`src/rtl/draw_pkg.sv`:
```
// ============================================================================
// Module   : draw_pkg
// Brief    : Shared pixel-field widths for the board-drawing engines and the
//            state type of the draw sequencer.
// Revision : 1.0 - initial release
// ============================================================================
`default_nettype none

package draw_pkg;

    // Pixel bus field widths shared by every drawing engine and the adapter
    localparam int X_W = 9;
    localparam int Y_W = 8;
    localparam int C_W = 3;

    // Sequencer control states
    typedef enum logic [1:0] {
        IDLE    = 2'd0,
        RUN     = 2'd1,
        RELEASE = 2'd2
    } seq_state_t;

endpackage : draw_pkg

`default_nettype wire

```
`src/rtl/cmd_fifo.sv`:
```
// ============================================================================
// Module   : cmd_fifo
// Brief    : Synchronous command FIFO holding engine indices. Push while full
//            and pop while empty are ignored. Head is a combinational read.
// Revision : 1.0 - initial release
// ============================================================================
`default_nettype none

module cmd_fifo
    import draw_pkg::*;
#(
    parameter int WIDTH = 2,
    parameter int DEPTH = 4
) (
    input  logic             clk,
    input  logic             rst,
    input  logic             push,
    input  logic [WIDTH-1:0] din,
    input  logic             pop,
    output logic [WIDTH-1:0] dout,
    output logic             full,
    output logic             empty
);

    localparam int                 c_ptr_w = $clog2(DEPTH);
    localparam int                 c_cnt_w = c_ptr_w + 1;
    localparam logic [c_cnt_w-1:0] c_depth = c_cnt_w'(DEPTH);

    logic [WIDTH-1:0]   r_mem [DEPTH];
    logic [c_ptr_w-1:0] r_wr_ptr;
    logic [c_ptr_w-1:0] r_rd_ptr;
    logic [c_cnt_w-1:0] r_count;
    logic               w_do_push;
    logic               w_do_pop;

    // Flags come straight from the occupancy register, so they are glitch-free
    assign full      = (r_count == c_depth);
    assign empty     = (r_count == '0);
    assign w_do_push = push && !full;
    assign w_do_pop  = pop && !empty;
    assign dout      = r_mem[r_rd_ptr];

    // Pointer and occupancy bookkeeping; depth is a power of two so pointers wrap naturally
    always_ff @(posedge clk) begin
        if (rst) begin
            r_wr_ptr <= '0;
            r_rd_ptr <= '0;
            r_count  <= '0;
        end else begin
            if (w_do_push) begin
                r_wr_ptr <= r_wr_ptr + c_ptr_w'(1);
            end
            if (w_do_pop) begin
                r_rd_ptr <= r_rd_ptr + c_ptr_w'(1);
            end
            case ({w_do_push, w_do_pop})
                2'b10:   r_count <= r_count + c_cnt_w'(1);
                2'b01:   r_count <= r_count - c_cnt_w'(1);
                default: r_count <= r_count;
            endcase
        end
    end

    // Storage array; contents need no reset because occupancy gates every read
    always_ff @(posedge clk) begin
        if (w_do_push) begin
            r_mem[r_wr_ptr] <= din;
        end
    end

endmodule : cmd_fifo

`default_nettype wire

```
`src/rtl/draw_sequencer.sv`:
```
// ============================================================================
// Module   : draw_sequencer
// Brief    : Queues draw commands and runs one engine at a time through its
//            level start/done handshake, muxing the active engine's pixel
//            stream onto the single VGA adapter write port.
//            Optional watchdog: define DRAW_SEQ_WATCHDOG_EN to abort a job
//            that stays in RUN for TIMEOUT_CYC cycles.
// Revision : 1.0 - initial release
// ============================================================================
`default_nettype none

module draw_sequencer
    import draw_pkg::*;
#(
    parameter int N_ENG       = 4,
    parameter int CMD_DEPTH   = 4,
    parameter int TIMEOUT_CYC = 131072
) (
    input  logic                     clk,
    input  logic                     rst,
    input  logic                     cmd_valid,
    output logic                     cmd_ready,
    input  logic [$clog2(N_ENG)-1:0] cmd_eng,
    output logic [N_ENG-1:0]         eng_start,
    input  logic [N_ENG-1:0]         eng_done,
    input  logic [N_ENG*X_W-1:0]     eng_x,
    input  logic [N_ENG*Y_W-1:0]     eng_y,
    input  logic [N_ENG*C_W-1:0]     eng_colour,
    input  logic [N_ENG-1:0]         eng_plot,
    output logic [X_W-1:0]           vga_x,
    output logic [Y_W-1:0]           vga_y,
    output logic [C_W-1:0]           vga_colour,
    output logic                     vga_plot,
    output logic                     busy,
    output logic                     err_timeout
);

    localparam int c_sel_w = $clog2(N_ENG);

    seq_state_t         r_state;
    seq_state_t         w_state_next;
    logic [c_sel_w-1:0] r_sel;
    logic [c_sel_w-1:0] w_fifo_head;
    logic               w_fifo_full;
    logic               w_fifo_empty;
    logic               w_push;
    logic               w_pop;
    logic               w_sel_done;
    logic               w_timeout;
    logic [N_ENG-1:0]   r_eng_start;

    assign w_push = cmd_valid && !w_fifo_full;

    cmd_fifo #(
        .WIDTH (c_sel_w),
        .DEPTH (CMD_DEPTH)
    ) u_cmd_fifo (
        .clk   (clk),
        .rst   (rst),
        .push  (w_push),
        .din   (cmd_eng),
        .pop   (w_pop),
        .dout  (w_fifo_head),
        .full  (w_fifo_full),
        .empty (w_fifo_empty)
    );

    // Only the selected engine's done is ever looked at
    assign w_sel_done = eng_done[r_sel];

    // Next-state logic; the pop happens on the IDLE->RUN transition
    always_comb begin
        w_state_next = r_state;
        w_pop        = 1'b0;
        case (r_state)
            IDLE: begin
                if (!w_fifo_empty) begin
                    w_pop        = 1'b1;
                    w_state_next = RUN;
                end
            end
            RUN: begin
                if (w_sel_done || w_timeout) begin
                    w_state_next = RELEASE;
                end
            end
            RELEASE: begin
                // Wait for done to drop so a stale level cannot end the next job
                if (!w_sel_done) begin
                    w_state_next = IDLE;
                end
            end
            default: w_state_next = IDLE;
        endcase
    end

    // State, selected slot and registered one-hot start
    always_ff @(posedge clk) begin
        if (rst) begin
            r_state     <= IDLE;
            r_sel       <= '0;
            r_eng_start <= '0;
        end else begin
            r_state <= w_state_next;
            if (w_pop) begin
                r_sel       <= w_fifo_head;
                r_eng_start <= N_ENG'(1) << w_fifo_head;
            end else if (w_state_next != RUN) begin
                r_eng_start <= '0;
            end
        end
    end

`ifdef DRAW_SEQ_WATCHDOG_EN
    localparam logic [16:0] c_wd_last = 17'(TIMEOUT_CYC - 1);

    logic [16:0] r_wd_cnt;

    // Counts RUN cycles of the current job; zero in the first RUN cycle
    always_ff @(posedge clk) begin
        if (rst) begin
            r_wd_cnt <= '0;
        end else if (w_pop) begin
            r_wd_cnt <= '0;
        end else if (r_state == RUN) begin
            r_wd_cnt <= r_wd_cnt + 17'd1;
        end
    end

    assign w_timeout = (r_state == RUN) && !w_sel_done && (r_wd_cnt == c_wd_last);
`else
    logic w_unused_timeout_cfg;

    assign w_unused_timeout_cfg = (TIMEOUT_CYC != 0);
    assign w_timeout            = 1'b0;
`endif

    assign err_timeout = w_timeout;

    // Zero-latency pixel mux; the adapter sees nothing outside RUN
    always_comb begin
        vga_x      = '0;
        vga_y      = '0;
        vga_colour = '0;
        vga_plot   = 1'b0;
        if (r_state == RUN) begin
            vga_x      = eng_x[X_W*int'(r_sel) +: X_W];
            vga_y      = eng_y[Y_W*int'(r_sel) +: Y_W];
            vga_colour = eng_colour[C_W*int'(r_sel) +: C_W];
            vga_plot   = eng_plot[r_sel];
        end
    end

    assign eng_start = r_eng_start;
    assign cmd_ready = !w_fifo_full;
    assign busy      = (r_state != IDLE) || !w_fifo_empty;

endmodule : draw_sequencer

`default_nettype wire

```
`config.mk`:
```
export PLATFORM = asap7
export DESIGN_NAME = draw_sequencer
export DESIGN_NICKNAME = d
export VERILOG_FILES = /design/src/rtl/draw_pkg.sv /design/src/rtl/cmd_fifo.sv /design/src/rtl/draw_sequencer.sv
export SDC_FILE = /design/constraint.sdc
export NUM_CORES = 1
export LEC_CHECK = 0
export BUFFER_PORTS_ARGS = -buffer_cell BUFx2_ASAP7_75t_R
export CAP_MARGIN = 20
export CORE_ASPECT_RATIO = 1.1
export CORE_MARGIN = 1
export CORE_UTILIZATION = 45
export CORNER = TC
export DETAILED_ROUTE_END_ITERATION = 7
export GPL_TIMING_DRIVEN = 1
export PLACE_DENSITY = 0.81
export SKIP_LAST_GASP = 1
export SLEW_MARGIN = 20
export SYNTH_ARGS = -nofsm -noshare
export SYNTH_HDL_FRONTEND = slang
export SYNTH_SLANG_ARGS = --single-unit
```
`constraint.sdc`:
```
# times in ps, capacitances in fF
create_clock -name clk -period 293 [get_ports clk]
set_input_delay 14.65 -clock clk [delete_from_list [all_inputs] [get_ports clk]]
set_output_delay 14.65 -clock clk [all_outputs]
set_load 5 [all_outputs]
```
==> flow_summary.ini, run 1 <==
[timing]
maxSlewHeadroom = 0.7672
rsz0062_at_grt = true
tightest_slew_ps = 74.49
setup_tns_ps = -232.1
fin_ws_ps = -13.25
setup_viol = 21
clock_skew_ps = 5.397
max_freq_mhz = 3265
finalCritPeriodShare = 1.045
slew_viol_final = 0
timing.final.crit_period_ps = 306.3
hold_violations = 0

[worst_setup_path]
r2r_slack_ps = 50
path_class = reg2out
rr_endpoint = eng_start[2]
startpoint_type = flip-flop
end_kind = output port
required_ps = 278
reg2reg_depth = 5
r2r-start = r_sel[1]
crit_fanout = 24
crit_end = vga_colour[1]
crit_path_start = r_sel[1]
critPathArrivalTime_ps = 292

[power_and_ir_drop]
p_leak_nw = 38.14
power_density_nw_per_um2 = 13320
peakVddDrop_mv = 3.206
power_uw = 546.1

[route]
wirelength_um = 814
ant_nets = 0
drc = 0
dr.pass1.iters = 3
routedWlPerCell_um = 1.770
drt_iter0_drc = 60
vias = 2945
via_per_inst = 6.402

[cts]
insertion_delay_ps = 51
numClockSinks = 25
cts-buffers-inserted = 3
cts.htree.levels = 1
cts_buffer_depth = 2
path_clk_slew_ps = 44
post-cts-setup-buffer-count = 0
root_buffer = BUFx2
cts_tree = built

[outcome]
status = finished, violations left
violations = negative setup slack

[global_route]
grt_overflow = 0
grt_first_pass_wirelength_mm = 1.245
track_usage = 0.08983
grt_max_degree = 43
grt_pass1_vias = 2706

[yosys]
yosysUniqueCellTypes = 24
synthCells = 287
ys_seq_area_frac = 0.2365
yosysWarnings = 1
synth_area_leader_cell = DFFHQNx1
syn-cell-area_sq_um = 30.82
synth.net_count = 380
synthTopCellsByArea = DFFHQNx1, AO21x1, AND2x2, OA211x2, OR2x2
avgSynthCellArea_sq_um = 0.1074
ys_ff_latch = 25
synth_top_area_share = 0.2365

[floorplanning]
core_sq_um = 65.54
num_rows = 31
initial_core_util = 0.4703
dieHeight_um = 10.68
pin_count = 121
die_area_sq_um = 105.6
dieWidth_um = 9.890

[finish]
finish.utilization = 0.6258
antennaDiodeCount = 0
drive_above_1_share = 0.6307
final_common_cell = BUFx2
syn_to_final_growth_pct = 33.07
layout_common_cells = BUFx2, AO21x1, AND2x2, OA211x2
fillers = 358
fin_cells = 460
layout.nets = 492

[min_path]
hold_path_class = in2reg

[placement]
dp_slack_ps = 41.99
dp.cells = 450
routabilityCongestion = 0.5561
portBuffers = 119
dp_hpwl_um = 623.7

[run]
cap_violations = 0
[layer usage]
metal  global-route usage  wire [um]  vias to the layer above
M1                      -          -                     1203
M2                 0.2122        309                     1466
M3                 0.1661        357                      215
M4                0.01956         92                       61
M5                0.04224         55                        0
M6                      0          0                        0
M7                      0          0                        -
[cells in the mapped netlist, drive strengths merged]
| cell type | instances |
|---|---|
| AND2 | 51 |
| AND3 | 8 |
| AND4 | 4 |
| AO21 | 53 |
| AO33 | 4 |
| AOI21 | 5 |
| AOI211 | 1 |
| BUF | 22 |
| DFFHQN | 25 |
| INV | 25 |
| NAND2 | 12 |
| NOR2 | 4 |
| OA21 | 6 |
| OA211 | 29 |
| OAI21 | 1 |
| OR2 | 24 |
| OR3 | 5 |
| OR4 | 4 |
| TIELO | 1 |
| XNOR2 | 2 |
| XOR2 | 1 |
[worst max-delay path, stage by stage (launching register included)]
cell and delay [ps]:
DFFHQNx1 70, BUFx10 36, AND2x2 25, AO21x1 21, OR2x2 22, OA211x2 34, BUFx2 29
[how the worst min path moves through the flow]
| stage | slack [ps] | endpoint | cells past startpoint | from |
|---|---|---|---|---|
| finish | 0.8 | r_state[1] | 4 | rst |
| global route | 0.8 | r_state[1] | 4 | rst |
| CTS | 0.7 | r_state[1] | 4 | rst |
| detailed placement | 40 | u_cmd_fifo.r_count[1] | 2 | rst |
| global placement | 40 | u_cmd_fifo.r_count[1] | 2 | rst |
| floorplan | 34 | u_cmd_fifo.r_mem[1][0] | 2 | cmd_eng[0] |
[kinds of logic after synthesis]
family,synth area share
AND/OR/NAND/NOR,0.3254
AO/OA/AOI/OAI,0.3273
buffers and inverters,0.09366
flip-flops,0.2365
XOR/XNOR,0.01561
other,0.001419
[registers in the layout, summed over array words and instances, names as in the netlist, named ones only]
| name | cells |
|---|---|
| eng_start | 4 |
| r_sel | 2 |
| r_state | 2 |
| u_cmd_fifo.r_count | 3 |
| u_cmd_fifo.r_mem | 8 |
| u_cmd_fifo.r_rd_ptr | 2 |
| u_cmd_fifo.r_wr_ptr | 2 |
[metrics by stage]
stage | hold slack (ps) | cell area, sq um
after floorplan | 33.90 | 30.82
final | 0.8281 | 41.01
after global placement | 39.71 | 39.92
after global routing | 0.7722 | 41.01
after detailed placement | 39.77 | 39.92
after CTS | 0.6537 | 40.91
[report_power, final]
part	total [mW]	leakage [nW]	internal, mW	switching (mW)
Combinational	0.336	32.0	0.176	0.160
Sequential	0.154	5.62	0.137	0.0173
Clock	0.0558	0.512	0.0249	0.0308
Total	0.546	38.1	0.338	0.208
[what timing repair did]
action | 4_1_cts | 5_1_grt
gates cloned | 1 | 1
setup endpoints to repair | 21 | 21
hold endpoints to repair | 11 | 0
pin swaps | 0 | 0
hold buffers | 4 | 0
resized for setup | 6 | 0
[layout make-up]
class	count	area, sq um	area share
Timing Repair Buffer	129	9.754	0.2378
Tie cell	1	0.04374	0.001066
Multi-Input combinational cell	214	20.60	0.5023
Clock buffer	4	0.4228	0.01031
Tap cell	62	1.808	0.04408
Inverter	25	1.094	0.02666
Sequential cell	25	7.290	0.1777
(Power assumes the default switching activity.)
==> run 2, diff against run 1 <==
CORE_UTILIZATION = 35   (was 45)
PLACE_DENSITY = 0.67   (was 0.81)
==> flow_summary.ini, run 2 (same netlist as run 1, synthesis figures left out) <==
[outcome]
status = finished, violations left
violations = negative setup slack

[global_route]
use_m2 = 0.1758
track_usage = 0.07544
grt_use_m4 = 0.02611
grt_use_m3 = 0.1356
top_usage_layer = M2
grt_first_pass_wirelength_mm = 1.283
grt_overflow = 0
grt_pass1_vias = 2718
grt_max_degree = 43

[route]
vias = 2974
wl_m4_um = 113
drt_iter0_drc = 89
routedWlPerCell_um = 1.777
wl_m3_um = 350
via_per_inst = 6.314
wirelength_um = 837
drc = 0
dr.pass1.iters = 4
ant_nets = 0
m2_length_um = 322

[finish]
fin_area_sq_um = 41.25
syn_to_final_growth_pct = 33.82
antennaDiodeCount = 0
final_common_cell = BUFx2
layout.nets = 493
drive_above_1_share = 0.6316
layout_common_cells = BUFx2, AO21x1, AND2x2, OA211x2
largest_register = u_cmd_fifo.r_mem
fin_cells = 471
largest_reg_flops = 8

[floorplanning]
dieWidth_um = 10.95
dieHeight_um = 11.84
die_area_sq_um = 129.6
pin_count = 121
num_rows = 36
core_sq_um = 86.61
initial_core_util = 0.3559

[cts]
insertion_delay_ps = 50
cts-buffers-inserted = 3
root_buffer = BUFx2
post-cts-setup-buffer-count = 0
cts_tree = built
cts.htree.levels = 1
numClockSinks = 25
path_clk_slew_ps = 40
cts_buffer_depth = 2

[placement]
portBuffers = 119
routabilityCongestion = 0.5345
dp.cells = 460
dp_hpwl_um = 639.8
dp_slack_ps = 42.33
placed_cell_area_sq_um = 40.27

[power_and_ir_drop]
peakVddDrop_mv = 3.247
p_leak_nw = 37.97
power_density_nw_per_um2 = 12920

[timing]
max_freq_mhz = 3250
fin_ws_ps = -14.72
maxSlewHeadroom = 0.7781
setup_tns_ps = -270.3
finalCritPeriodShare = 1.050
setup_viol = 21
timing.final.crit_period_ps = 307.7
tightest_slew_ps = 71.01
rsz0062_at_grt = true
slew_viol_final = 0
clock_skew_ps = 4.012
hold_violations = 0

[worst_setup_path]
path_class = reg2out
cp_top_family = flip-flops
crit_cells = 6
r2r_slack_ps = 42
crit_buf_inv = 2
slowest_stage = DFFHQNx1
crit_path_start = r_sel[1]
reg2reg_depth = 5
required_ps = 278
critPathArrivalTime_ps = 293
crit_path_max_incr_delay_ps = 73
r2r-start = r_sel[1]
startpoint_type = flip-flop
crit_fanout = 23
crit_end = vga_y[3]
rr_endpoint = eng_start[0]
end_kind = output port
path_cells = BUFx10 > AND2x2 > AO21x1 > OR2x2 > OA211x2 > BUFx2

[run]
cap_violations = 0

[min_path]
hold_path_class = in2reg
[run 2: per-stage QoR]
stage                     hold slack [ps]  power (mW)    util
final                               6.166      0.5328  0.4763
after global routing                5.310      0.5544  0.4763
after CTS                           4.919      0.5337  0.4751
after detailed placement            40.13      0.4865  0.4650
after global placement              40.00      0.4846  0.4650
after floorplan                     33.90      0.4367       -
[run 2: cell type report]
cell class,instances,area (sq um)
flip-flops and latches,25,7.290
tie cells,1,0.04374
clock buffers,4,0.2916
multi-input cells,214,20.60
fillers,500,45.36
inverters,25,1.094
well taps,72,2.100
repair buffers,130,9.827
[run 2: repair_timing]
item	in CTS	in global routing
hold buffers	5	0
gates cloned	1	1
pin swaps	0	0
hold endpoints to repair	11	0
setup endpoints to repair	21	21
gates resized for setup	2	0
[run 2: worst reg2reg max path: stages (launching register included)]
cell and delay (ps):
DFFHQNx1 73, BUFx4 50, NAND2x1 17, OA211x2 37, OA21x2 31, AO33x2 44
[run 2: power by group]
part	switching (mW)	total (mW)	internal, mW
Combinational	0.157	0.334	0.176
Clock	0.0291	0.0431	0.0140
Sequential	0.0190	0.156	0.137
Total	0.205	0.533	0.327
[run 2: worst min-delay path by stage]
| stage | slack (ps) | cells past startpoint | to | start |
|---|---|---|---|---|
| CTS | 5 | 4 | u_cmd_fifo.r_count[1] | cmd_valid |
| detailed placement | 40 | 2 | u_cmd_fifo.r_wr_ptr[1] | rst |
| finish | 6 | 4 | u_cmd_fifo.r_count[1] | cmd_valid |
| global route | 5 | 4 | u_cmd_fifo.r_count[1] | cmd_valid |
| floorplan | 34 | 2 | u_cmd_fifo.r_mem[1][0] | cmd_eng[0] |
| global placement | 40 | 2 | u_cmd_fifo.r_wr_ptr[1] | rst |
[run 2: routing by layer]
metal,part of all wire,vias to the layer above
M1,-,1205
M2,0.38,1494
M3,0.42,228
M4,0.14,47
M5,0.060,0
M6,0,0
M7,0,-
==> run 3, diff against run 2 <==
CELL_PAD_IN_SITES_DETAIL_PLACEMENT = 1   (was unset)
CELL_PAD_IN_SITES_GLOBAL_PLACEMENT = 1   (was unset)
CORE_UTILIZATION = 34   (was 35)
PLACE_DENSITY = 0.85   (was 0.67)
==> flow_summary.ini, run 3 (same netlist as run 1, synthesis figures left out) <==
[finish]
syn_to_final_growth_pct = 41.63
largest_register = u_cmd_fifo.r_mem
antennaDiodeCount = 0
layout.nets = 500
drive_above_1_share = 0.6429
fin_area_sq_um = 43.65
finish.utilization = 0.4980
layout_common_cells = BUFx2, AO21x1, AND2x2, OA211x2
largest_reg_flops = 8
fin_cells = 478
final_common_cell = BUFx2

[worst_setup_path]
rr_endpoint = eng_start[2]
path_cells = BUFx6f > BUFx6f > AND2x4 > AO21x1 > OR2x2 > OA211x2 > BUFx6f
crit_buf_inv = 3
r2r-start = r_sel[1]
critPathArrivalTime_ps = 294
startpoint_type = flip-flop
cp_common_cell = BUFx6f
crit_path_max_incr_delay_ps = 76
end_kind = output port
required_ps = 278
reg2reg_depth = 6
r2r_slack_ps = 45
cp_top_family = flip-flops
path_class = reg2out
slowest_stage = DFFHQNx2
crit_fanout = 5

[route]
routedWlPerCell_um = 2.065
drc = 0
ant_nets = 0
via_per_inst = 6.339
wirelength_um = 987
dr.pass1.iters = 3
wl_m4_um = 100
vias = 3030
drt_iter0_drc = 60
wl_m3_um = 463
m2_length_um = 384

[global_route]
grt_pass1_vias = 2891
grt_max_degree = 43
grt_first_pass_wirelength_mm = 1.381
grt_overflow = 0
track_usage = 0.07885

[floorplanning]
die_area_sq_um = 132.8
num_rows = 36
core_sq_um = 87.66
dieWidth_um = 11.08
dieHeight_um = 11.99
pin_count = 121
initial_core_util = 0.3516

[outcome]
violations = negative setup slack
status = finished, violations left

[timing]
clock_skew_ps = 4.224
fin_ws_ps = -15.83
hold_violations = 0
whs_ps = 7.646
tightest_slew_ps = 74.41
setup_viol = 21
rsz0062_at_grt = true
maxSlewHeadroom = 0.7675
timing.final.crit_period_ps = 308.8
max_freq_mhz = 3238
finalCritPeriodShare = 1.054
slew_viol_final = 0

[power_and_ir_drop]
peakVddDrop_mv = 3.362
power_density_nw_per_um2 = 13310
p_leak_nw = 44.43

[placement]
routabilityCongestion = 0.5276
dp_hpwl_um = 707.2
portBuffers = 119
placed_cell_area_sq_um = 40.27
dp.cells = 460

[cts]
path_clk_slew_ps = 40
cts-buffers-inserted = 3
root_buffer = BUFx2
insertion_delay_ps = 49
cts_tree = built
cts.htree.levels = 1
numClockSinks = 25
cts_buffer_depth = 2

[min_path]
whs_path_depth = 4
hp-start = cmd_valid
hold_path_class = in2reg
hold_end = u_cmd_fifo.r_count[1]

[run]
cap_violations = 0
-- run 3: worst max-delay path by stage --
stage / startpoint / to / slack (ps) / depth (start not counted)
after floorplan: r_sel[1] / vga_x[0] / 70 / 6
after global placement: r_sel[1] / vga_y[2] / 44 / 6
after detailed placement: r_sel[1] / vga_colour[2] / 42 / 6
after CTS: r_sel[1] / vga_colour[2] / -15 / 6
after global routing: r_sel[1] / vga_y[4] / -24 / 7
final: r_sel[1] / vga_x[8] / -16 / 7
-- run 3: cell type report --
class                      instances  area (sq um)
clock buffer                       4        0.2916
fill                             681         44.00
sequential                        25         7.305
timing repair buffer             137         12.03
tie                                1       0.04374
multi-input combinational        214         20.78
tap                               72         2.100
inverter                          25         1.108
-- run 3: per-layer routing --
metal / up-vias / part of all wire / track usage
M4: 45 / 0.10 / 0.02448
M2: 1593 / 0.39 / 0.1819
M7: - / 0 / 0
M3: 173 / 0.47 / 0.1508
M6: 0 / 0 / 0
M1: 1219 / - / -
M5: 0 / 0.041 / 0.02757
-- run 3: power breakdown --
group	switching [mW]	internal [mW]	total (mW)	leakage (nW)
combinational	0.172	0.210	0.383	38.5
clock	0.0286	0.0140	0.0426	0.273
sequential	0.0182	0.137	0.156	5.67
total	0.219	0.362	0.581	44.4
-- run 3: per-stage QoR --
step	TNS (ps)	power [mW]	setup WS, ps
5_1_grt	-449.6	0.6037	-24.43
4_1_cts	-288.6	0.5357	-14.69
6_report	-254.6	0.5809	-15.83
2_1_floorplan	0	0.4367	70.29
3_3_place_gp	0	0.4852	44.40
3_5_place_dp	0	0.4889	42.25
-- run 3: repair_timing --
item,4_1_cts,5_1_grt
hold endpoints to repair,11,0
setup endpoints to repair,21,21
hold buffers,5,0
resized for setup,2,68
gates cloned,1,4
pin swaps,0,6
setup buffers,0,4
-- run 3: worst register-to-register path, delay by kind of cell, from the launching register on --
| kind | cells | stage delay [ps] |
|---|---|---|
| AOI/OAI and AO/OA | 3 | 90 |
| DFF | 1 | 76 |
| buffers and inverters | 2 | 52 |
| and+or+nand+nor | 1 | 18 |
